The PDK used here is ASAP7 with modified .lib files: the timing, capacitance and power values were changed, while the .lef, .gds and wire RC files are unchanged. All results below are for the modified .lib, and differ from what the original PDK gives.

**src/rtl/uart_rx_cfg.sv**
```systemverilog
// Configurable UART receiver: 2-flop synchroniser, 3-sample mid-bit majority vote,
// optional parity, 1/2 stop bits, valid/ready delivery with overrun detection.
module uart_rx_cfg #(
    parameter int unsigned CLKS_PER_BIT = 5208,
    parameter int unsigned DATA_BITS    = 8,
    parameter int unsigned PARITY       = 0,
    parameter int unsigned STOP_BITS    = 1
) (
    input  logic                 clk,
    input  logic                 rst,
    input  logic                 soft_rst,
    input  logic                 rx_in,
    input  logic                 rx_ready,
    output logic [DATA_BITS-1:0] rx_data,
    output logic                 rx_valid,
    output logic                 parity_err,
    output logic                 frame_err,
    output logic                 overrun,
    output logic                 rx_busy
);

    localparam int unsigned CNT_W = $clog2(CLKS_PER_BIT);
    localparam int unsigned BIT_W = $clog2(DATA_BITS) + 1;
    localparam int unsigned MID   = CLKS_PER_BIT / 2;

    localparam logic [CNT_W-1:0] CNT_LAST = CNT_W'(CLKS_PER_BIT - 1);
    localparam logic [CNT_W-1:0] CNT_S0   = CNT_W'(MID - 1);
    localparam logic [CNT_W-1:0] CNT_S1   = CNT_W'(MID);
    localparam logic [CNT_W-1:0] CNT_DEC  = CNT_W'(MID + 1);
    localparam logic [BIT_W-1:0] BIT_LAST = BIT_W'(DATA_BITS - 1);
    localparam logic             PAR_ODD  = (PARITY == 1);
    localparam logic             PAR_EN   = (PARITY != 0);
    localparam logic             TWO_STOP = (STOP_BITS == 2);

    typedef enum logic [2:0] {
        S_IDLE,
        S_START,
        S_DATA,
        S_PARITY,
        S_STOP,
        S_WAIT_HIGH
    } state_e;

    state_e               state_q;
    logic                 rx_meta_q;
    logic                 rx_s_q;
    logic [CNT_W-1:0]     clk_cnt_q;
    logic [BIT_W-1:0]     bit_cnt_q;
    logic [1:0]           samp_q;
    logic [DATA_BITS-1:0] shift_q;
    logic                 par_q;
    logic                 stop_idx_q;
    logic [DATA_BITS-1:0] rx_data_q;
    logic                 rx_valid_q;
    logic                 parity_err_q;
    logic                 frame_err_q;
    logic                 overrun_q;

    logic vote_d;
    logic decide_d;
    logic bit_end_d;
    logic last_stop_d;
    logic perr_d;
    logic frame_done_d;

    // Bit decision and completion qualifiers
    always_comb begin
        vote_d       = (samp_q[0] & samp_q[1]) | (samp_q[0] & rx_s_q) | (samp_q[1] & rx_s_q);
        decide_d     = (clk_cnt_q == CNT_DEC);
        bit_end_d    = (clk_cnt_q == CNT_LAST);
        last_stop_d  = !TWO_STOP || stop_idx_q;
        perr_d       = PAR_EN && ((^shift_q ^ par_q) != PAR_ODD);
        frame_done_d = (state_q == S_STOP) && decide_d && vote_d && last_stop_d;
    end

    always_ff @(posedge clk or negedge rst) begin
        if (!rst) begin
            state_q      <= S_IDLE;
            rx_meta_q    <= 1'b1;
            rx_s_q       <= 1'b1;
            clk_cnt_q    <= '0;
            bit_cnt_q    <= '0;
            samp_q       <= '0;
            shift_q      <= '0;
            par_q        <= 1'b0;
            stop_idx_q   <= 1'b0;
            rx_data_q    <= '0;
            rx_valid_q   <= 1'b0;
            parity_err_q <= 1'b0;
            frame_err_q  <= 1'b0;
            overrun_q    <= 1'b0;
        end else if (soft_rst) begin
            state_q      <= S_IDLE;
            rx_meta_q    <= 1'b1;
            rx_s_q       <= 1'b1;
            clk_cnt_q    <= '0;
            bit_cnt_q    <= '0;
            samp_q       <= '0;
            shift_q      <= '0;
            par_q        <= 1'b0;
            stop_idx_q   <= 1'b0;
            rx_data_q    <= '0;
            rx_valid_q   <= 1'b0;
            parity_err_q <= 1'b0;
            frame_err_q  <= 1'b0;
            overrun_q    <= 1'b0;
        end else begin
            rx_meta_q   <= rx_in;
            rx_s_q      <= rx_meta_q;
            frame_err_q <= 1'b0;
            overrun_q   <= 1'b0;

            // Consumer handshake; a completing frame below takes priority
            if (rx_valid_q && rx_ready) begin
                rx_valid_q   <= 1'b0;
                parity_err_q <= 1'b0;
            end

            if (frame_done_d) begin
                if (!rx_valid_q || rx_ready) begin
                    rx_data_q    <= shift_q;
                    parity_err_q <= perr_d;
                    rx_valid_q   <= 1'b1;
                end else begin
                    overrun_q <= 1'b1;
                end
            end

            if (clk_cnt_q == CNT_S0) samp_q[0] <= rx_s_q;
            if (clk_cnt_q == CNT_S1) samp_q[1] <= rx_s_q;

            if (rx_busy) clk_cnt_q <= bit_end_d ? '0 : clk_cnt_q + CNT_W'(1);

            unique case (state_q)
                S_IDLE: begin
                    if (!rx_s_q) begin
                        state_q   <= S_START;
                        clk_cnt_q <= '0;
                    end
                end
                S_START: begin
                    if (decide_d && vote_d) begin
                        state_q   <= S_IDLE;
                        clk_cnt_q <= '0;
                    end else if (bit_end_d) begin
                        state_q   <= S_DATA;
                        bit_cnt_q <= '0;
                    end
                end
                S_DATA: begin
                    if (decide_d) shift_q <= {vote_d, shift_q[DATA_BITS-1:1]};
                    if (bit_end_d) begin
                        if (bit_cnt_q == BIT_LAST) begin
                            state_q    <= PAR_EN ? S_PARITY : S_STOP;
                            bit_cnt_q  <= '0;
                            stop_idx_q <= 1'b0;
                        end else begin
                            bit_cnt_q <= bit_cnt_q + BIT_W'(1);
                        end
                    end
                end
                S_PARITY: begin
                    if (decide_d) par_q <= vote_d;
                    if (bit_end_d) begin
                        state_q    <= S_STOP;
                        stop_idx_q <= 1'b0;
                    end
                end
                S_STOP: begin
                    // Last good stop bit returns to IDLE at mid-bit to catch back-to-back starts
                    if (decide_d && !vote_d) begin
                        frame_err_q <= 1'b1;
                        state_q     <= S_WAIT_HIGH;
                        clk_cnt_q   <= '0;
                    end else if (decide_d && last_stop_d) begin
                        state_q   <= S_IDLE;
                        clk_cnt_q <= '0;
                    end else if (bit_end_d) begin
                        stop_idx_q <= 1'b1;
                    end
                end
                S_WAIT_HIGH: begin
                    if (rx_s_q) state_q <= S_IDLE;
                end
                default: state_q <= S_IDLE;
            endcase
        end
    end

    assign rx_busy    = (state_q == S_START) || (state_q == S_DATA) ||
                        (state_q == S_PARITY) || (state_q == S_STOP);
    assign rx_data    = rx_data_q;
    assign rx_valid   = rx_valid_q;
    assign parity_err = parity_err_q;
    assign frame_err  = frame_err_q;
    assign overrun    = overrun_q;

endmodule

```
**config.mk**
```make
export PLATFORM = asap7
export DESIGN_NAME = uart_rx_cfg
export DESIGN_NICKNAME = d
export VERILOG_FILES = /design/src/rtl/uart_rx_cfg.sv
export SDC_FILE = /design/constraint.sdc
export NUM_CORES = 1
export LEC_CHECK = 0
export BC_NLDM_LIB_FILES = /design/modified/asap7sc7p5t_AO_RVT_FF_nldm_211120.lib /design/modified/asap7sc7p5t_INVBUF_RVT_FF_nldm_220122.lib /design/modified/asap7sc7p5t_OA_RVT_FF_nldm_211120.lib /design/modified/asap7sc7p5t_SIMPLE_RVT_FF_nldm_211120.lib /design/modified/asap7sc7p5t_SEQ_RVT_FF_nldm_220123.lib
export BUFFER_PORTS_ARGS = -buffer_cell BUFx2_ASAP7_75t_R
export CAP_MARGIN = 20
export CORE_MARGIN = 1
export CORE_UTILIZATION = 55
export CORNER = BC
export CTS_CLUSTER_DIAMETER = 15
export DETAILED_ROUTE_END_ITERATION = 6
export GPL_TIMING_DRIVEN = 0
export PLACE_DENSITY = 0.81
export SYNTH_ARGS = -nofsm -noshare
export SYNTH_HDL_FRONTEND = slang
export SYNTH_SLANG_ARGS = --single-unit
```
**constraint.sdc**
```tcl
# times in ps, capacitances in fF
create_clock -name clk -period 415 [get_ports clk]
set_clock_uncertainty 10 [all_clocks]
set_input_delay 20.75 -clock clk [delete_from_list [all_inputs] [get_ports clk]]
set_output_delay 20.75 -clock clk [all_outputs]
set_load 0.5 [all_outputs]
```
**asap7_excerpts/config.mk**
```make
# Excerpt of asap7/config.mk
# A value set with ?= is a default, which the design's own settings replace.
export DONT_USE_CELLS          = *x1p*_ASAP7* *xp*_ASAP7*
export DONT_USE_CELLS          += SDF* ICG*
export PLACE_DENSITY ?= 0.60
export MIN_ROUTING_LAYER       ?= M2
export MIN_CLK_ROUTING_LAYER   ?= M4
export MAX_ROUTING_LAYER       ?= M7
```
**asap7_excerpts/tech.lef**
```lef
# Excerpt of asap7/lef/asap7_tech_1x_201209.lef
LAYER M2
  TYPE ROUTING ;
  DIRECTION HORIZONTAL ;
  WIDTH 0.018 ;
  PITCH 0.045 0.036 ;
END M2
LAYER M3
  TYPE ROUTING ;
  DIRECTION VERTICAL ;
  PITCH 0.036 ;
  WIDTH 0.018 ;
END M3
LAYER M4
  TYPE ROUTING ;
  DIRECTION HORIZONTAL ;
  PITCH 0.048 ;
  WIDTH 0.024 ;
END M4
LAYER M5
  TYPE ROUTING ;
  DIRECTION VERTICAL ;
  PITCH 0.048 ;
  WIDTH 0.024 ;
END M5
LAYER M6
  TYPE ROUTING ;
  DIRECTION HORIZONTAL ;
  PITCH 0.064 ;
  WIDTH 0.032 ;
END M6
LAYER M7
  TYPE ROUTING ;
  DIRECTION VERTICAL ;
  PITCH 0.064 ;
  WIDTH 0.032 ;
  TYPE ROUTING ;
  DIRECTION VERTICAL ;
END M7
# Excerpt of asap7/lef/asap7sc7p5t_28_R_1x_220121a.lef
SITE asap7sc7p5t
  CLASS CORE ;
  SIZE 0.054 BY 0.270 ;
END asap7sc7p5t
```
**asap7_excerpts/setRC.tcl**
```tcl
# Excerpt of asap7/setRC.tcl
# kohm/um and fF/um, for estimates until the routed wires are extracted.
set_layer_rc -layer M2 -resistance 4.62311E-02 -capacitance 1.84542E-01
set_layer_rc -layer M3 -resistance 3.63251E-02 -capacitance 1.53955E-01
set_layer_rc -layer M4 -resistance 2.03083E-02 -capacitance 1.89434E-01
set_layer_rc -layer M5 -resistance 1.93005E-02 -capacitance 1.71593E-01
set_layer_rc -layer M6 -resistance 1.18619E-02 -capacitance 1.76146E-01
set_layer_rc -layer M7 -resistance 1.25311E-02 -capacitance 1.47030E-01
set_wire_rc -signal -resistance 3.23151E-02 -capacitance 1.73323E-01
set_wire_rc -clock -resistance 5.13971E-02 -capacitance 1.44549E-01
```
**asap7_excerpts/modified/cells.lib**
```liberty
/* Modified .lib (not the original ASAP7 values) */
/* An excerpt, not the whole library; the values are the modified ones that the flow read. Cells:
   for some kinds of gate, the type with the most instances after synthesis of the first run. It
   also covers part of the worst setup path after layout of the first run. Some of that path's arcs
   have their delay table, with only the index points near the path's slews and loads. Where several
   tables fit an arc's edges, the slowest sets its delay; tables that set no delay on this path are
   left out. Further tables are examples, with their first few index points only. All files have the
   units and conditions of the first. Other cells, attributes and tables are omitted. */
/* /design/modified/asap7sc7p5t_AO_RVT_FF_nldm_211120.lib (modified) */
library (asap7sc7p5t_AO_RVT_FF_nldm_211120) {
  delay_model : table_lookup;
  capacitive_load_unit (1,ff);
  leakage_power_unit : "1pW";
  time_unit : "1ps";
  voltage_unit : "1V";
  nom_voltage : 0.77;
  lu_table_template (delay_template_7x7_x1) {
    variable_1 : input_net_transition;
    variable_2 : total_output_net_capacitance;
  }
  cell (AO21x1_ASAP7_75t_R) {
    area : 0.08748;
    leakage_power () {
      value : 147.627;
    }
    pin (Y) {
      direction : output;
      function : "(A1 * A2) + (B)";
      timing () {
        related_pin : "A1";
        timing_sense : positive_unate;
        timing_type : combinational;
        cell_rise (delay_template_7x7_x1) {
          index_1 ("5, 10");
          index_2 ("0.72, 1.44, 2.88");
          values ( \
            "8.98301, 10.6402, 13.6084", \
            "9.62264, 11.2825, 14.2468" \
          );
        }
      }
    }
    pin (A1) {
      direction : input;
      capacitance : 0.446406;
      rise_capacitance : 0.446406;
      fall_capacitance : 0.44035;
    }
    pin (A2) {
      direction : input;
      capacitance : 0.456605;
      rise_capacitance : 0.456605;
      fall_capacitance : 0.456481;
    }
    pin (B) {
      direction : input;
      capacitance : 0.456813;
      rise_capacitance : 0.451309;
      fall_capacitance : 0.456813;
    }
  }
}
/* /design/modified/asap7sc7p5t_INVBUF_RVT_FF_nldm_220122.lib (modified) */
library (asap7sc7p5t_INVBUF_RVT_FF_nldm_211120) {
  lu_table_template (delay_template_7x7_x1) {
    variable_1 : input_net_transition;
    variable_2 : total_output_net_capacitance;
  }
  cell (BUFx2_ASAP7_75t_R) {
    area : 0.0729;
    leakage_power () {
      value : 100.895;
    }
    pin (Y) {
      direction : output;
      function : "A";
    }
    pin (A) {
      direction : input;
      capacitance : 0.450093;
      rise_capacitance : 0.450093;
      fall_capacitance : 0.449831;
    }
  }
  cell (BUFx6f_ASAP7_75t_R) {
    area : 0.1458;
    pin (Y) {
      direction : output;
      function : "A";
      timing () {
        related_pin : "A";
        timing_sense : positive_unate;
        timing_type : combinational;
        cell_fall (delay_template_7x7_x1) {
          index_1 ("10, 20, 40");
          index_2 ("2.88, 5.76, 11.52");
          values ( \
            "9.48922, 10.6387, 12.599", \
            "11.6728, 12.8401, 14.7645", \
            "14.8068, 16.0389, 18.0525" \
          );
        }
      }
    }
    pin (A) {
      direction : input;
      capacitance : 1.03986;
      rise_capacitance : 1.03986;
      fall_capacitance : 1.0371;
    }
  }
  cell (INVx1_ASAP7_75t_R) {
    area : 0.04374;
    leakage_power () {
      value : 49.9028;
    }
    pin (Y) {
      direction : output;
      function : "!A";
      timing () {
        related_pin : "A";
        timing_sense : negative_unate;
        timing_type : combinational;
        cell_rise (delay_template_7x7_x1) {
          index_1 ("5, 10, 20");
          index_2 ("0.72, 1.44, 2.88");
          values ( \
            "3.1918, 4.40543, 6.78193", \
            "4.1001, 5.43889, 7.80468", \
            "5.38553, 7.16385, 9.96607" \
          );
        }
      }
    }
    pin (A) {
      direction : input;
      capacitance : 0.64953;
      rise_capacitance : 0.649494;
      fall_capacitance : 0.64953;
    }
  }
}
/* /design/modified/asap7sc7p5t_OA_RVT_FF_nldm_211120.lib (modified) */
library (asap7sc7p5t_OA_RVT_FF_nldm_211120) {
  lu_table_template (delay_template_7x7_x1) {
    variable_1 : input_net_transition;
    variable_2 : total_output_net_capacitance;
  }
  power_lut_template (power_template_7x7_x1) {
    variable_1 : input_transition_time;
    variable_2 : total_output_net_capacitance;
  }
  cell (OA211x2_ASAP7_75t_R) {
    area : 0.11664;
    leakage_power () {
      value : 153.818;
    }
    pin (Y) {
      direction : output;
      function : "(A1 * B * C) + (A2 * B * C)";
      timing () {
        related_pin : "B";
        timing_sense : positive_unate;
        timing_type : combinational;
        when : "(A1 * A2 * C)";
        cell_fall (delay_template_7x7_x1) {
          index_1 ("5, 10");
          index_2 ("1.44, 2.88");
          values ( \
            "26.338, 29.3033", \
            "27.9691, 30.931" \
          );
        }
      }
      internal_power () {
        related_pin : "C";
        when : "(!A1 * A2 * B)";
        rise_power (power_template_7x7_x1) {
          index_1 ("5, 10, 20");
          index_2 ("1.44, 2.88, 5.76");
          values ( \
            "0.321688, 0.330098, 0.343042", \
            "0.318705, 0.32683, 0.339885", \
            "0.315003, 0.321867, 0.32587" \
          );
        }
      }
    }
    pin (A1) {
      direction : input;
      capacitance : 0.411286;
      rise_capacitance : 0.407846;
      fall_capacitance : 0.411286;
    }
    pin (A2) {
      direction : input;
      capacitance : 0.433518;
      rise_capacitance : 0.433251;
      fall_capacitance : 0.433518;
    }
    pin (B) {
      direction : input;
      capacitance : 0.332133;
      rise_capacitance : 0.332133;
      fall_capacitance : 0.327021;
    }
    pin (C) {
      direction : input;
      capacitance : 0.339918;
      rise_capacitance : 0.339918;
      fall_capacitance : 0.333748;
    }
  }
}
/* /design/modified/asap7sc7p5t_SIMPLE_RVT_FF_nldm_211120.lib (modified) */
library (asap7sc7p5t_SIMPLE_RVT_FF_nldm_250407) {
  lu_table_template (delay_template_7x7) {
    variable_1 : input_net_transition;
    variable_2 : total_output_net_capacitance;
  }
  power_lut_template (power_template_7x7) {
    variable_1 : input_transition_time;
    variable_2 : total_output_net_capacitance;
  }
  cell (AND2x2_ASAP7_75t_R) {
    area : 0.08748;
    cell_leakage_power : 106.926;
    leakage_power () {
      value : 106.926;
    }
    pin (Y) {
      direction : output;
      function : "(A * B)";
    }
    pin (A) {
      direction : input;
      capacitance : 0.576838;
      rise_capacitance : 0.576838;
      fall_capacitance : 0.565321;
    }
    pin (B) {
      direction : input;
      capacitance : 0.588551;
      rise_capacitance : 0.587662;
      fall_capacitance : 0.588551;
    }
  }
  cell (AND4x1_ASAP7_75t_R) {
    area : 0.10206;
    pin (Y) {
      direction : output;
      function : "(A * B * C * D)";
      timing () {
        related_pin : "B";
        timing_sense : positive_unate;
        timing_type : combinational;
        cell_rise (delay_template_7x7) {
          index_1 ("10, 20");
          index_2 ("0.72, 1.44, 2.88");
          values ( \
            "20.3982, 23.1686, 27.8073", \
            "22.2881, 25.0526, 29.6916" \
          );
        }
      }
    }
    pin (A) {
      direction : input;
      capacitance : 0.670742;
      rise_capacitance : 0.669516;
      fall_capacitance : 0.670742;
    }
    pin (B) {
      direction : input;
      capacitance : 0.626136;
      rise_capacitance : 0.626136;
      fall_capacitance : 0.615382;
    }
    pin (C) {
      direction : input;
      capacitance : 0.624353;
      rise_capacitance : 0.624353;
      fall_capacitance : 0.612645;
    }
    pin (D) {
      direction : input;
      capacitance : 0.642657;
      rise_capacitance : 0.642657;
      fall_capacitance : 0.630205;
    }
  }
  cell (MAJx2_ASAP7_75t_R) {
    area : 0.13122;
    cell_leakage_power : 246.232;
    leakage_power () {
      value : 246.232;
    }
    pin (Y) {
      direction : output;
      function : "(A * B) + (A * C) + (B * C)";
      timing () {
        related_pin : "A";
        timing_sense : positive_unate;
        timing_type : combinational;
        cell_rise (delay_template_7x7) {
          index_1 ("5, 10");
          index_2 ("1.44, 2.88");
          values ( \
            "12.2244, 14.1157", \
            "13.2869, 15.1752" \
          );
        }
      }
    }
    pin (A) {
      direction : input;
      capacitance : 0.534672;
      rise_capacitance : 0.534672;
      fall_capacitance : 0.534424;
    }
    pin (B) {
      direction : input;
      capacitance : 1.01307;
      rise_capacitance : 1.00412;
      fall_capacitance : 1.01307;
    }
    pin (C) {
      direction : input;
      capacitance : 0.872419;
      rise_capacitance : 0.870353;
      fall_capacitance : 0.872419;
    }
  }
  cell (NAND2x1_ASAP7_75t_R) {
    area : 0.08748;
    cell_leakage_power : 105.883;
    leakage_power () {
      value : 105.883;
    }
    pin (Y) {
      direction : output;
      function : "(!A) + (!B)";
      timing () {
        related_pin : "B";
        timing_sense : negative_unate;
        timing_type : combinational;
        cell_fall (delay_template_7x7) {
          index_1 ("5, 10, 20");
          index_2 ("0.72, 1.44");
          values ( \
            "5.48599, 7.13841", \
            "6.71177, 8.6906", \
            "8.12859, 10.7554" \
          );
        }
      }
      internal_power () {
        related_pin : "B";
        rise_power (power_template_7x7) {
          index_1 ("5, 10, 20");
          index_2 ("0.72, 1.44");
          values ( \
            "0.279711, 0.305815", \
            "0.255113, 0.277761", \
            "0.246417, 0.259966" \
          );
        }
      }
    }
    pin (A) {
      direction : input;
      capacitance : 1.06819;
      rise_capacitance : 1.06819;
      fall_capacitance : 1.03486;
    }
    pin (B) {
      direction : input;
      capacitance : 1.06974;
      rise_capacitance : 1.06815;
      fall_capacitance : 1.06974;
    }
  }
  cell (NOR2x1_ASAP7_75t_R) {
    area : 0.08748;
    cell_leakage_power : 85.7823;
    leakage_power () {
      value : 85.7823;
    }
    pin (Y) {
      direction : output;
      function : "(!A * !B)";
    }
    pin (A) {
      direction : input;
      capacitance : 0.806186;
      rise_capacitance : 0.779035;
      fall_capacitance : 0.806186;
    }
    pin (B) {
      direction : input;
      capacitance : 0.817101;
      rise_capacitance : 0.817101;
      fall_capacitance : 0.81565;
    }
  }
  cell (NOR2x2_ASAP7_75t_R) {
    area : 0.1458;
    pin (Y) {
      direction : output;
      function : "(!A * !B)";
      timing () {
        related_pin : "A";
        timing_sense : negative_unate;
        timing_type : combinational;
        cell_rise (delay_template_7x7) {
          index_1 ("20, 40");
          index_2 ("1.44, 2.88");
          values ( \
            "6.51669, 8.13967", \
            "7.93295, 9.92807" \
          );
        }
      }
    }
    pin (A) {
      direction : input;
      capacitance : 1.56015;
      rise_capacitance : 1.5087;
      fall_capacitance : 1.56015;
    }
    pin (B) {
      direction : input;
      capacitance : 1.64767;
      rise_capacitance : 1.64767;
      fall_capacitance : 1.64455;
    }
  }
  cell (OR3x1_ASAP7_75t_R) {
    area : 0.08748;
    cell_leakage_power : 75.719;
    leakage_power () {
      value : 75.719;
    }
    pin (Y) {
      direction : output;
      function : "(A) + (B) + (C)";
      timing () {
        related_pin : "A";
        timing_sense : positive_unate;
        timing_type : combinational;
        cell_rise (delay_template_7x7) {
          index_1 ("5, 10, 20");
          index_2 ("0.72, 1.44");
          values ( \
            "7.48915, 9.04958", \
            "8.54415, 10.1066", \
            "9.9852, 11.5701" \
          );
        }
      }
    }
    pin (A) {
      direction : input;
      capacitance : 0.53603;
      rise_capacitance : 0.53603;
      fall_capacitance : 0.535023;
    }
    pin (B) {
      direction : input;
      capacitance : 0.502813;
      rise_capacitance : 0.493197;
      fall_capacitance : 0.502813;
    }
    pin (C) {
      direction : input;
      capacitance : 0.52994;
      rise_capacitance : 0.519194;
      fall_capacitance : 0.52994;
    }
  }
  cell (TIEHIx1_ASAP7_75t_R) {
    area : 0.04374;
    cell_leakage_power : 1.1416;
    leakage_power () {
      value : 1.1416;
    }
    pin (H) {
      direction : output;
      function : "1";
    }
  }
  cell (XNOR2x2_ASAP7_75t_R) {
    area : 0.16038;
    cell_leakage_power : 245.44;
    leakage_power () {
      value : 245.44;
    }
    pin (Y) {
      direction : output;
      function : "(A * B) + (!A * !B)";
      timing () {
        related_pin : "A";
        timing_sense : non_unate;
        timing_type : combinational;
        cell_rise (delay_template_7x7) {
          index_1 ("5, 10, 20");
          index_2 ("1.44, 2.88");
          values ( \
            "14.7221, 16.3319", \
            "15.5424, 17.1561", \
            "16.9782, 18.5898" \
          );
        }
      }
    }
    pin (A) {
      direction : input;
      capacitance : 0.974016;
      rise_capacitance : 0.968247;
      fall_capacitance : 0.974016;
    }
    pin (B) {
      direction : input;
      capacitance : 0.912906;
      rise_capacitance : 0.912906;
      fall_capacitance : 0.826395;
    }
  }
}
/* /design/modified/asap7sc7p5t_SEQ_RVT_FF_nldm_220123.lib (modified) */
library (asap7sc7p5t_SEQ_RVT_FF_nldm_220123) {
  lu_table_template (delay_template_7x7) {
    variable_1 : input_net_transition;
    variable_2 : total_output_net_capacitance;
  }
  power_lut_template (passive_power_template_7x1) {
    variable_1 : input_transition_time;
  }
  cell (DFFASRHQNx1_ASAP7_75t_R) {
    area : 0.37908;
    leakage_power () {
      value : 205.925;
    }
    pin (QN) {
      direction : output;
      function : "IQN";
      timing () {
        related_pin : "CLK";
        timing_sense : non_unate;
        timing_type : rising_edge;
        cell_fall (delay_template_7x7) {
          index_1 ("5, 10, 20");
          index_2 ("1.44, 2.88, 5.76, 11.52");
          values ( \
            "24.2644, 28.054, 33.8339, 43.1554", \
            "25.1867, 28.9767, 34.7549, 44.0761", \
            "26.8643, 30.6595, 36.438, 45.7575" \
          );
        }
      }
    }
    pin (CLK) {
      direction : input;
      capacitance : 0.437742;
      rise_capacitance : 0.437742;
      fall_capacitance : 0.437573;
      internal_power () {
        when : "(!D * !RESETN * !SETN * !QN)";
        rise_power (passive_power_template_7x1) {
          index_1 ("5, 10, 20");
          values ( \
            "0.34119, 0.336253, 0.331471" \
          );
        }
      }
    }
    pin (D) {
      direction : input;
      capacitance : 0.542383;
      rise_capacitance : 0.542383;
      fall_capacitance : 0.539845;
    }
    pin (RESETN) {
      direction : input;
      capacitance : 0.698531;
      rise_capacitance : 0.698531;
      fall_capacitance : 0.696264;
    }
    pin (SETN) {
      direction : input;
      capacitance : 1.01308;
      rise_capacitance : 1.01104;
      fall_capacitance : 1.01308;
    }
    ff (IQN,IQNN) {
      clear : "!SETN";
      clocked_on : "CLK";
      next_state : "!D";
      preset : "!RESETN";
    }
  }
}
```
The following results are with the modified .lib, not the original.
-- Use of the excerpt's cells after synthesis of the first run
- cells by type (cell type ; count ; area of all instances (sq um)):
    DFFASRHQNx1 ; 44 ; 16.680
    INVx1 ; 40 ; 1.750
    NAND2x1 ; 31 ; 2.712
    BUFx2 ; 28 ; 2.041
    OA211x2 ; 20 ; 2.333
    AND2x2 ; 16 ; 1.400
    OR3x1 ; 9 ; 0.787
    NOR2x1 ; 8 ; 0.700
    XNOR2x2 ; 7 ; 1.123
    AO21x1 ; 6 ; 0.525
    BUFx6f ; 4 ; 0.583
    AND4x1 ; 3 ; 0.306
    NOR2x2 ; 1 ; 0.146
    MAJx2 ; 1 ; 0.131
    TIEHIx1 ; 1 ; 0.044
    other types (17) ; 58 ; 6.619
    all cells ; 277 ; 37.879

-- Cell delays on the worst setup path of the routed design of the first run
With extracted wires. A load is pins plus wire; the timer also models wire resistance, so a delay can differ from the table's value at that load.
- path kind: reg-to-reg
- launch clock arrival: 25.8 ps
- arcs (cell type ; timing arc ; transitions ; wire delay to the input (ps) ; input transition (ps) ; load (fF) ; arc delay (ps) ; arrival at the output (ps)):
    DFFASRHQNx1 ; CLK -> QN ; rise -> fall ; 0.0 ; 18.7 ; 5.62 ; 35.5 ; 61.3
    NOR2x2 ; A -> Y ; fall -> rise ; 0.9 ; 25.2 ; 2.23 ; 7.8 ; 70.0
    AND5x1 ; E -> Y ; rise -> rise ; 0.1 ; 8.7 ; 1.09 ; 29.6 ; 99.7
    AND5x2 ; E -> Y ; rise -> rise ; 0.1 ; 13.6 ; 3.39 ; 31.9 ; 131.7
    AND4x1 ; B -> Y ; rise -> rise ; 0.7 ; 17.4 ; 1.08 ; 23.2 ; 155.6
    BUFx6f ; A -> Y ; rise -> rise ; 0.0 ; 12.1 ; 10.54 ; 11.9 ; 167.5
    BUFx12f ; A -> Y ; rise -> rise ; 0.7 ; 10.9 ; 6.22 ; 9.6 ; 177.8
    NAND2x1 ; B -> Y ; rise -> fall ; 0.2 ; 5.4 ; 0.50 ; 5.1 ; 183.0
    OA211x2 ; B -> Y ; fall -> fall ; 0.0 ; 7.4 ; 1.05 ; 26.3 ; 209.4
    BUFx6f ; A -> Y ; fall -> fall ; 0.0 ; 10.3 ; 0.61 ; 8.7 ; 218.1
- data arrival time: 218.1 ps
- required time: 429.3 ps
- setup slack: 211.2 ps

The following results are with the modified .lib, not the original.
==> summary.md, run 1 <==
| Metric | Value |
|---|---|
| # diodes | 0 |
| Crit path max-delay cell type | DFFASRHQNx1 |
| Critical path depth in cells | 9 |
| End of the critical path | rx_data[7] |
| Period utilisation layout | about 50% |
| Max Fanout on Critical Path | 10 |
| Die X | a little over 10 microns |
| Drt drc | 0 |
| Post-DP HPWL | around 440 microns |
| Delay of the slowest cell on the worst path | around 35 ps |
| CTS Buf Count | 5 |
| Critical path, cell by cell | NOR2x2 > AND5x1 > AND5x2 > AND4x1 > BUFx6f > BUFx12f > NAND2x1 > OA211x2 > BUFx6f |
| Status | completed |
| Max Clk Rate | about 5000 MHz |
| Die footprint | roughly 110 sq um |
| Crit path from | clk_cnt_q[3] |
| VDD IR max | between 2000 and 2500 uV |
| Hold Slack | between 0.8 and 0.9 ps |
| Largest net degree at the start of global routing | 45 |
| # fillers | ~360 |
| Core ar. | 66.9 sq um |
| M3 routed WL | around 300 microns |
| ANT nets after route | 0 |
| Pre-Repair DR Iteration Count | 2 |
| Reg area | about 17 sq um |
| Via/cell ratio | approximately 6.3 |
| WL/cell | between 1 and 1.5 microns |
| WS Path Type | reg -> reg |
| Clk Latency, worst-skew pair | 27 ps |
| Max clock buf depth | 2 |
| Fraction of registers with async set/reset | 100% |
| Vias | around 2,600 |
| Most used cell, CP | BUFx6f |
| First-pass GRT wire length | ~1000 microns |
| Commonest non-fill, non-tap cells in the layout | 54 x BUFx2, 44 x DFFASRHQNx1, 44 x TIEHIx1 |
| Total wire length | 591 microns |
| Syn Std Cell Area | approximately 38 sq um |
| Worst R2R Start | clk_cnt_q[3] |
| Area added between synthesis and finish | 14.9% |
| Vias in the first global route | roughly 2,400 |
| IO Count | 18 |
| Yosys warning count | 1 |
| Post-layout min period | 204 ps |
| Ys flop type | DFFASRHQNx1 |
| Type of the tightest min-delay check | in -> async |
| TritonCTS Sinks | 44 |
| GRT Residual Overflow | 0 |
| R2R depth | 9 |
| Initial DRC Count | a little over 70 |
| Final Hold Viols | 0 |
| GP Congestion | about 0.52 |
| Cell family with the largest share of critical-path delay | simple AND/OR/NAND/NOR gates |
| Routed wl M4 | just over 50 microns |
| Footprint of the multi-input gates | ~17 sq um |
| CTS tree | done |
| Die height | 10.3 microns |
| RSZ-0062 raised after global routing | false |
| Pwr Density | about 7700 nW/um^2 |
| Post-synthesis cell count | 277 |
| Starting density of the core | a little under three fifths |
| Most common cell after layout, fill and taps aside | BUFx2 |
| Flop2flop setup slack | 211 ps |
| Global-route usage over all layers | between 7 and 8% |
| Slew at the pin closest to its max-slew limit | slightly below 100 ps |
| FF-to-FF End | rx_data[7] |
| Port bufs | 16 |
| Seq cells post-synth | 44 |
| Clk root buf | BUFx2 |
| Max-slew headroom | roughly 70% |
| Worst Setup End Kind | register |
| Static leakage | 28.2 nW |
| CP Launch Type | register |
| Synth cell types | 32 |
| CP Buf/Inv Count | 3 |
| Crit path DAT | 218 ps |
| M2 Wirelength | about 220 microns |
| Final setup viols | 0 |
| Syn avg cell area | around 0.14 sq um |
| Share of layout cells above drive strength 1 | between 30% and 40% |
| Sequential cell area fraction in the yosys report | between 40% and 50% |
| # nets final | ~350 |
| Clock-pin slew on the worst setup and hold paths | a little under 20 ps |
| Critical Path RT | about 430 ps |
| H-tree depth | 2 |
| Placement row count | 30 |
| Slew Viols, Final | 0 |
| Max_cap viols | 0 |
| Post-route setup TNS | 0 ps |
where the power goes:
group | switching [W] | internal, W | leakage (nW)
combinational | 0.0000765 | 0.0000772 | 23.0
sequential | 0.00000194 | 0.000104 | 4.81
clock | 0.0000459 | 0.0000272 | 0.427
total | 0.000124 | 0.000209 | 28.2
area by class of cell:
type | instances | share of cell area (%)
Sequential cell | 44 | 38.3
Multi-Input combinational cell | 159 | 37.9
Buffer | 33 | 6.63
Tie cell | 44 | 4.42
Inverter | 40 | 4.02
Tap cell | 60 | 4.02
Timing Repair Buffer | 20 | 3.35
Clock buffer | 6 | 1.00
Clock inverter | 2 | 0.301
per-stage QoR:
| stage | total power (W) | setup WS (ps) | std cells | util [%] | area [sq um] |
|---|---|---|---|---|---|
| 6_report | 0.000333 | 211 | 408 | 65.1 | 43.5 |
| 3_5_place_dp | 0.000261 | 215 | 396 | 63.8 | 42.7 |
| 2_1_floorplan | 0.000242 | 221 | 320 | - | 39.8 |
| 3_3_place_gp | 0.000262 | 215 | 396 | 63.8 | 42.7 |
| 4_1_cts | 0.000335 | 212 | 408 | 65.1 | 43.5 |
| 5_1_grt | 0.000345 | 208 | 408 | 65.1 | 43.5 |
worst register-to-register path, delay by kind of cell (launching register included):
family / cells / stage delay, ps
and+or+nand+nor: 5 / 100
DFF: 1 / 35
buffers and inverters: 3 / 31
AOI/OAI and AO/OA: 1 / 26
Yosys cell counts, drive strengths merged (5+ instances only):
cell	n	area (sq um)
OR5	8	0.933
DFFASRHQN	44	16.7
OA211	20	2.33
OR3	9	0.787
BUF	33	2.89
XNOR2	7	1.12
AND3	12	1.05
OR4	9	0.962
AND2	16	1.40
NOR2	9	0.846
NAND2	31	2.71
AND4	5	0.539
INV	40	1.75
AO21	6	0.525
cells by family (layout without fill, tap and decap cells):
logic type	Yosys count	in the layout	share of synthesized area, %
compound gates	44	44	13.2
xor+xnor	7	7	2.96
fa+ha+maj	1	1	0.346
buf+inv	73	101	12.2
flops	44	44	44.0
other cells	1	44	0.115
simple gates	107	107	27.1
worst min path at each step:
stage | startpoint | end | slack, ps
finish | rst | bit_cnt_q[1] | 0.8
floorplan | rst | rx_meta_q | -5
global route | rx_in | rx_meta_q | 0.07
global placement | rx_meta_q | rx_s_q | 11
detailed placement | rx_meta_q | rx_s_q | 12
CTS | rx_in | rx_meta_q | 1
layer usage:
| metal | share of wire, % | track usage, % |
|---|---|---|
| M5 | 2.0 | 1.91 |
| M2 | 38 | 15.6 |
| M6 | 0 | 0 |
| M4 | 8.6 | 2.13 |
| M7 | 0 | 0 |
| M3 | 51 | 15.0 |
state kept, by name (all words and copies together) (netlist names):
name / flops
shift_q: 8
frame_err: 1
overrun: 1
parity_err: 1
rx_s_q: 1
state_q: 3
rx_valid: 1
rx_data: 8
samp_q: 2
clk_cnt_q: 13
bit_cnt_q: 4
rx_meta_q: 1
repair_timing:
action,in CTS,in global routing
setup buffers,0,0
hold buffers,4,0
hold endpoints to repair,4,0
gates resized for setup,0,0
(Power assumes the default switching activity.)
==> inputs of run 2 (changes only) <==
- PLACE_DENSITY: 0.81 -> 0.84
- clock period: 415 -> 185 ps (I/O delays scaled with it)
The following results are with the modified .lib, not the original.
==> run 2 against run 1 <==
The flow now finishes with violations (negative hold slack, negative setup slack). Maximum frequency increased by 9.4%. Cell count increased by 2.7%. Worst setup slack got worse by 210 ps. Total power increased by 130%. Register-to-register slack got worse by 210 ps. Utilization increased by 2.1 points. Sequential share of layout area decreased by 1.2 points. Flip-flop and latch count unchanged. Critical endpoint is now rx_data[2].
==> summary.md, run 2 (synthesized netlist as in run 1, its figures left out) <==
| Metric | Value |
|---|---|
| Status | complete, but fails checks |
| Violated checks | negative hold slack, negative setup slack |
| Crit path DAT | 201 ps (-17 ps) |
| CTS Buf Count | 5 (unchanged) |
| Placement row count | 30 (unchanged) |
| Pwr Density | 16,900 nW/um^2 (+120%) |
| Critical path, cell by cell | INVx1 > AND4x2 > AND5x2 > AND4x1 > BUFx6f > BUFx6f > NAND2x1 > OA211x2 > BUFx3 |
| Port bufs | 16 (unchanged) |
| Initial DRC Count | 48 (-33%) |
| Clk root buf | BUFx2 |
| Post-layout min period | 186 ps (-17.6 ps) |
| Share of layout cells above drive strength 1 | 37.6% (+3.1 points) |
| # diodes | 0 (unchanged) |
| CP Buf/Inv Count | 4 (+1) |
| Total wire length | 657 microns (+11%) |
| Dpl cell area | 43.0 sq um (+0.75%) |
| Global-route usage over all layers | 7.80% (+0.67 points) |
| Inst Count DP | 396 (unchanged) |
| Delay of the slowest cell on the worst path | 32 ps (-3 ps) |
| TritonCTS Sinks | 44 (unchanged) |
| Slew at the pin closest to its max-slew limit | 115 ps (+17.8 ps) |
| Commonest non-fill, non-tap cells in the layout | 50 x BUFx2, 44 x DFFASRHQNx1, 44 x TIEHIx1 |
| Die height | 10.3 microns (unchanged) |
| RSZ-0062 raised after global routing | true |
| GP Congestion | 0.551 (+5.4%) |
| Hold Slack | -6.73 ps (-7.57 ps) |
| Drt drc | 0 (unchanged) |
| Starting density of the core | 56.6% (unchanged) |
| Most used cell, CP | BUFx6f |
| Largest net degree at the start of global routing | 45 (unchanged) |
| Pre-Repair DR Iteration Count | 4 (+2) |
| Final setup slack of the worst path | -1.23 ps (-212 ps) |
| Most common cell after layout, fill and taps aside | BUFx2 |
| Die X | 10.3 microns (unchanged) |
| Footprint of the multi-input gates | 16.8 sq um (+1.8%) |
| Type of the tightest min-delay check | in -> async |
| Core ar. | 66.9 sq um (unchanged) |
| IO Count | 18 (unchanged) |
| CTS tree | done |
| Max Clk Rate | 5370 MHz (+9.4%) |
| Max_cap viols | 0 (unchanged) |
| Area added between synthesis and finish | 18.6% |
| R2R depth | 9 (unchanged) |
| Reg area | 16.7 sq um (unchanged) |
| Max reg flops | 13 (unchanged) |
| Cell family with the largest share of critical-path delay | simple AND/OR/NAND/NOR gates |
| Max-slew headroom | 64.0% (-5.6 points) |
| Critical path depth in cells | 9 (unchanged) |
| Layout Utilization | 67.1% (+2.1 points) |
| Clock-pin slew on the worst setup and hold paths | 19 ps (about the same) |
| CP Launch Type | register |
| Max Fanout on Critical Path | 5 (-5) |
| Total Power | 0.000759 W (+130%) |
| Via/cell ratio | 6.45 (+1.7%) |
| Final setup viols | 1 (+1) |
| Crit path max-delay cell type | DFFASRHQNx1 |
| Vias in the first global route | 2,415 (+1.0%) |
| VDD IR max | 4540 uV (+90%) |
| ANT nets after route | 0 (unchanged) |
| First-pass GRT wire length | 1100 microns (+8.1%) |
| H-tree depth | 2 (unchanged) |
| WL/cell | 1.57 microns (+8.2%) |
| Largest Register | clk_cnt_q |
| WS Path Type | reg -> reg |
| Max clock buf depth | 2 (unchanged) |
| GRT Residual Overflow | 0 (unchanged) |
| Critical Path RT | 200 ps (-229 ps) |
| Clk Latency, worst-skew pair | 28 ps (about the same) |
| Post-Place Worst Slack | -10.6 ps (-225 ps) |
| Slew Viols, Final | 0 (unchanged) |
| Final instance area | 44.9 sq um (+3.2%) |
| Worst Setup End Kind | register |
| # nets final | 363 (+3.1%) |
| Final Hold Viols | 10 (+10) |
| Static leakage | 30.4 nW (+7.7%) |
| Die footprint | 106 sq um (unchanged) |
| # fillers | 340 (-4.8%) |
| Post-DP HPWL | 452 microns (+3.0%) |
| Period utilisation layout | 101% (+52 points) |
| Non-Filler Instances | 419 (+2.7%) |
| Vias | 2,701 (+4.4%) |
run 2: area by class of cell:
| class | count | share of cell area [%] |
|---|---|---|
| Buffer | 25 | 5.06 |
| Clock buffer | 6 | 0.974 |
| Clock inverter | 2 | 0.292 |
| Inverter | 40 | 3.93 |
| Multi-Input combinational cell | 159 | 37.4 |
| Sequential cell | 44 | 37.1 |
| Tap cell | 60 | 3.89 |
| Tie cell | 44 | 4.28 |
| Timing Repair Buffer | 39 | 7.01 |
run 2: path summary, 6_finish.rpt:
| check | start | to | slack (ps) |
|---|---|---|---|
| min reg2reg | rx_meta_q | rx_s_q | 11 |
| max | clk_cnt_q[5] | rx_data[2] | -1 |
| min in group clk | rx_ready | rx_valid | 3 |
| min | rst | clk_cnt_q[3] | -7 |
| max in group asynchronous | rst | rx_meta_q | 130 |
| max reg2reg | clk_cnt_q[5] | rx_data[2] | -1 |
run 2: report_power, final:
part	switching, W	internal, W
logic	0.000177	0.000176
clock network	0.000105	0.0000609
registers	0.00000619	0.000234
run 2: per-layer routing:
layer | wire length, microns | vias to the layer above | global-route usage, %
M7 | 0 | - | 0
M3 | 331 | 155 | 15.7
M4 | 56 | 20 | 2.17
M6 | 0 | 0 | 0
M1 | - | 1034 | -
M2 | 255 | 1492 | 18.0
M5 | 14 | 0 | 2.14
run 2: through the flow:
step	hold WS, ps	setup TNS, ps
after floorplan	-16.2	-2.65
after global placement	10.8	-28.0
after detailed placement	11.3	-24.9
after CTS	1.23	0
after global routing	2.30	-7.94
final	-6.73	-1.23
run 2: what timing repair did:
item / CTS / global route
resized for setup: 3 / 3
hold buffers: 10 / 0
setup buffers: 10 / 3
pin swaps: 4 / 7
setup endpoints to repair: 13 / 8
hold endpoints to repair: 52 / 0
==> inputs of run 3 (changes only) <==
- PLACE_DENSITY: 0.84 -> 0.74
The following results are with the modified .lib, not the original.
==> run 3 against run 2 <==
The run now ends clean. Clock-buffer cell count fell by 1. Die area unchanged. Clock power up 5%. Cell count up 1.7%. Worst setup slack better by 2.9 ps. Via count fell by 0.78%. First-iteration DRC count up 10%. Critical path depth down 1.
==> summary.md, run 3 (synthesized netlist as in run 1, its figures left out) <==
| Metric | Value |
|---|---|
| Largest net degree at the start of global routing | 44 (-2.2%) |
| Largest Register | clk_cnt_q |
| CTS tree | done |
| Worst Setup End Kind | register |
| RSZ-0062 raised after global routing | true |
| Final Hold Viols | 0 (-10) |
| Delay of the slowest cell on the worst path | 31 ps (-2 ps) |
| Clock-pin slew on the worst setup and hold paths | 23 ps (+4 ps) |
| TritonCTS Sinks | 44 (unchanged) |
| Critical Path RT | 194 ps (-6 ps) |
| Pwr Density | 16,900 nW/um^2 (about the same) |
| CTS Buf Count | 5 (unchanged) |
| Post-layout min period | 183 ps (-2.95 ps) |
| Placement row count | 30 (unchanged) |
| Die X | 10.3 microns (unchanged) |
| Slew Viols, Final | 0 (unchanged) |
| Max_cap viols | 0 (unchanged) |
| Die footprint | 106 sq um (unchanged) |
| Most used cell, CP | BUFx6f |
| Clk Latency, worst-skew pair | 28 ps (about the same) |
| Max-slew headroom | 70.8% (+6.8 points) |
| Max clock buf depth | 2 (unchanged) |
| Max reg flops | 13 (unchanged) |
| Max Fanout on Critical Path | 8 (+3) |
| Total wire length | 643 microns (-2.1%) |
| Critical path, cell by cell | BUFx6f > AND4x2 > AND5x2 > AND4x1 > BUFx6f > BUFx12f > BUFx4f > OA211x2 |
| # nets final | 370 (+1.9%) |
| Crit path max-delay cell type | AND5x2 |
| Share of layout cells above drive strength 1 | 38.5% (+0.92 points) |
| Hold_sp | rx_ready |
| Global-route usage over all layers | 7.59% (-0.21 points) |
| Vias | 2,680 (-0.78%) |
| Hold Slack | 1.15 ps (+7.88 ps) |
| Initial DRC Count | 53 (+10%) |
| Static leakage | 32.2 nW (+6.0%) |
| Post-DP HPWL | 444 microns (-1.9%) |
| WL/cell | 1.51 microns (-3.7%) |
| WS Path Type | reg -> reg |
| Crit path DAT | 192 ps (-9 ps) |
| Slew at the pin closest to its max-slew limit | 93.4 ps (-21.8 ps) |
| ANT nets after route | 0 (unchanged) |
| Via/cell ratio | 6.29 (-2.4%) |
| # fillers | 396 (+16%) |
| Vias in the first global route | 2,502 (+3.6%) |
| First-pass GRT wire length | 1080 microns (-2.1%) |
| GP Congestion | 0.542 (-1.6%) |
| Type of the tightest min-delay check | in -> reg |
| Port bufs | 16 (unchanged) |
| Period utilisation layout | 99.1% (-1.6 points) |
| Status | completed |
| Non-Filler Instances | 426 (+1.7%) |
| Footprint of the multi-input gates | 16.8 sq um (unchanged) |
| Max Clk Rate | 5460 MHz (+1.6%) |
| Crit path from | clk_cnt_q[4] |
| Area added between synthesis and finish | 20.9% |
| H-tree depth | 2 (unchanged) |
| Reg area | 16.7 sq um (unchanged) |
| Die height | 10.3 microns (unchanged) |
| Inst Count DP | 396 (unchanged) |
| GRT Residual Overflow | 0 (unchanged) |
| Core ar. | 66.9 sq um (unchanged) |
| Drt drc | 0 (unchanged) |
| IO Count | 18 (unchanged) |
| Final setup viols | 0 (-1) |
| Clk root buf | BUFx2 |
| Worst R2R Start | clk_cnt_q[4] |
| Commonest non-fill, non-tap cells in the layout | 51 x BUFx2, 44 x DFFASRHQNx1, 44 x TIEHIx1 |
| Pre-Repair DR Iteration Count | 3 (-1) |
| VDD IR max | 4540 uV (+0.15%) |
| Most common cell after layout, fill and taps aside | BUFx2 |
| # diodes | 0 (unchanged) |
| CP Launch Type | register |
| Starting density of the core | 56.6% (unchanged) |
==> run 3: per-stage QoR <==
stage                     worst slack, ps  util, %  area (sq um)  TNS, ps  power (W)
after floorplan                     -2.65        -          40.1    -2.65   0.000543
after global placement              -9.29     64.2          43.0    -21.1   0.000587
after detailed placement            -9.66     64.2          43.0    -21.0   0.000590
after CTS                           -1.42     67.6          45.2    -1.42   0.000774
after global routing                -1.19     68.4          45.8    -4.57   0.000796
final                                1.72     68.4          45.8        0   0.000775
==> run 3: worst max-delay path, delay by kind of cell (launching register included) <==
| kind | cells | cell delay [ps] |
|---|---|---|
| buf+inv | 4 | 37 |
| flops | 1 | 26 |
| simple gates | 3 | 80 |
| compound gates | 1 | 19 |
==> run 3: final timing paths <==
| path | slack, ps | endpoint | depth (start not counted) |
|---|---|---|---|
| min in group asynchronous | 3 | shift_q[3] | 3 |
| max | 2 | rx_data[6] | 8 |
| max in group asynchronous | 127 | rx_s_q | 3 |
| min reg2reg | 11 | rx_s_q | 1 |
| min | 1 | parity_err | 5 |
| max reg2reg | 2 | rx_data[6] | 8 |
==> run 3: layout make-up <==
class,count,share of cell area [%]
buffer,25,5.35
timing repair buffer,46,8.34
clock inverter,3,0.541
clock buffer,5,0.796
multi-input combinational,159,36.7
inverter,40,3.82
tap,60,3.82
sequential,44,36.4
tie,44,4.20
==> run 3: what timing repair did <==
action | CTS | global route
endpoints found under the setup margin | 13 | 4
hold buffers | 12 | 0
gates resized for setup | 3 | 2
pin swaps | 10 | 5
setup buffers | 11 | 7
endpoints found under the hold margin | 52 | 0
==> run 3: layer usage <==
metal	track usage, %	share of wire [%]	vias to the layer above	wire length, microns
M6	0	0	0	0
M2	17.4	40	1488	256
M3	15.7	51	120	328
M7	0	0	-	0
M1	-	-	1048	-
M4	1.95	6.4	24	41
M5	1.87	2.5	0	16
==> run 3: where the power goes <==
group,switching [W],internal [W]
Combinational,0.000179,0.000183
Sequential,0.00000509,0.000234
Clock,0.000117,0.0000564
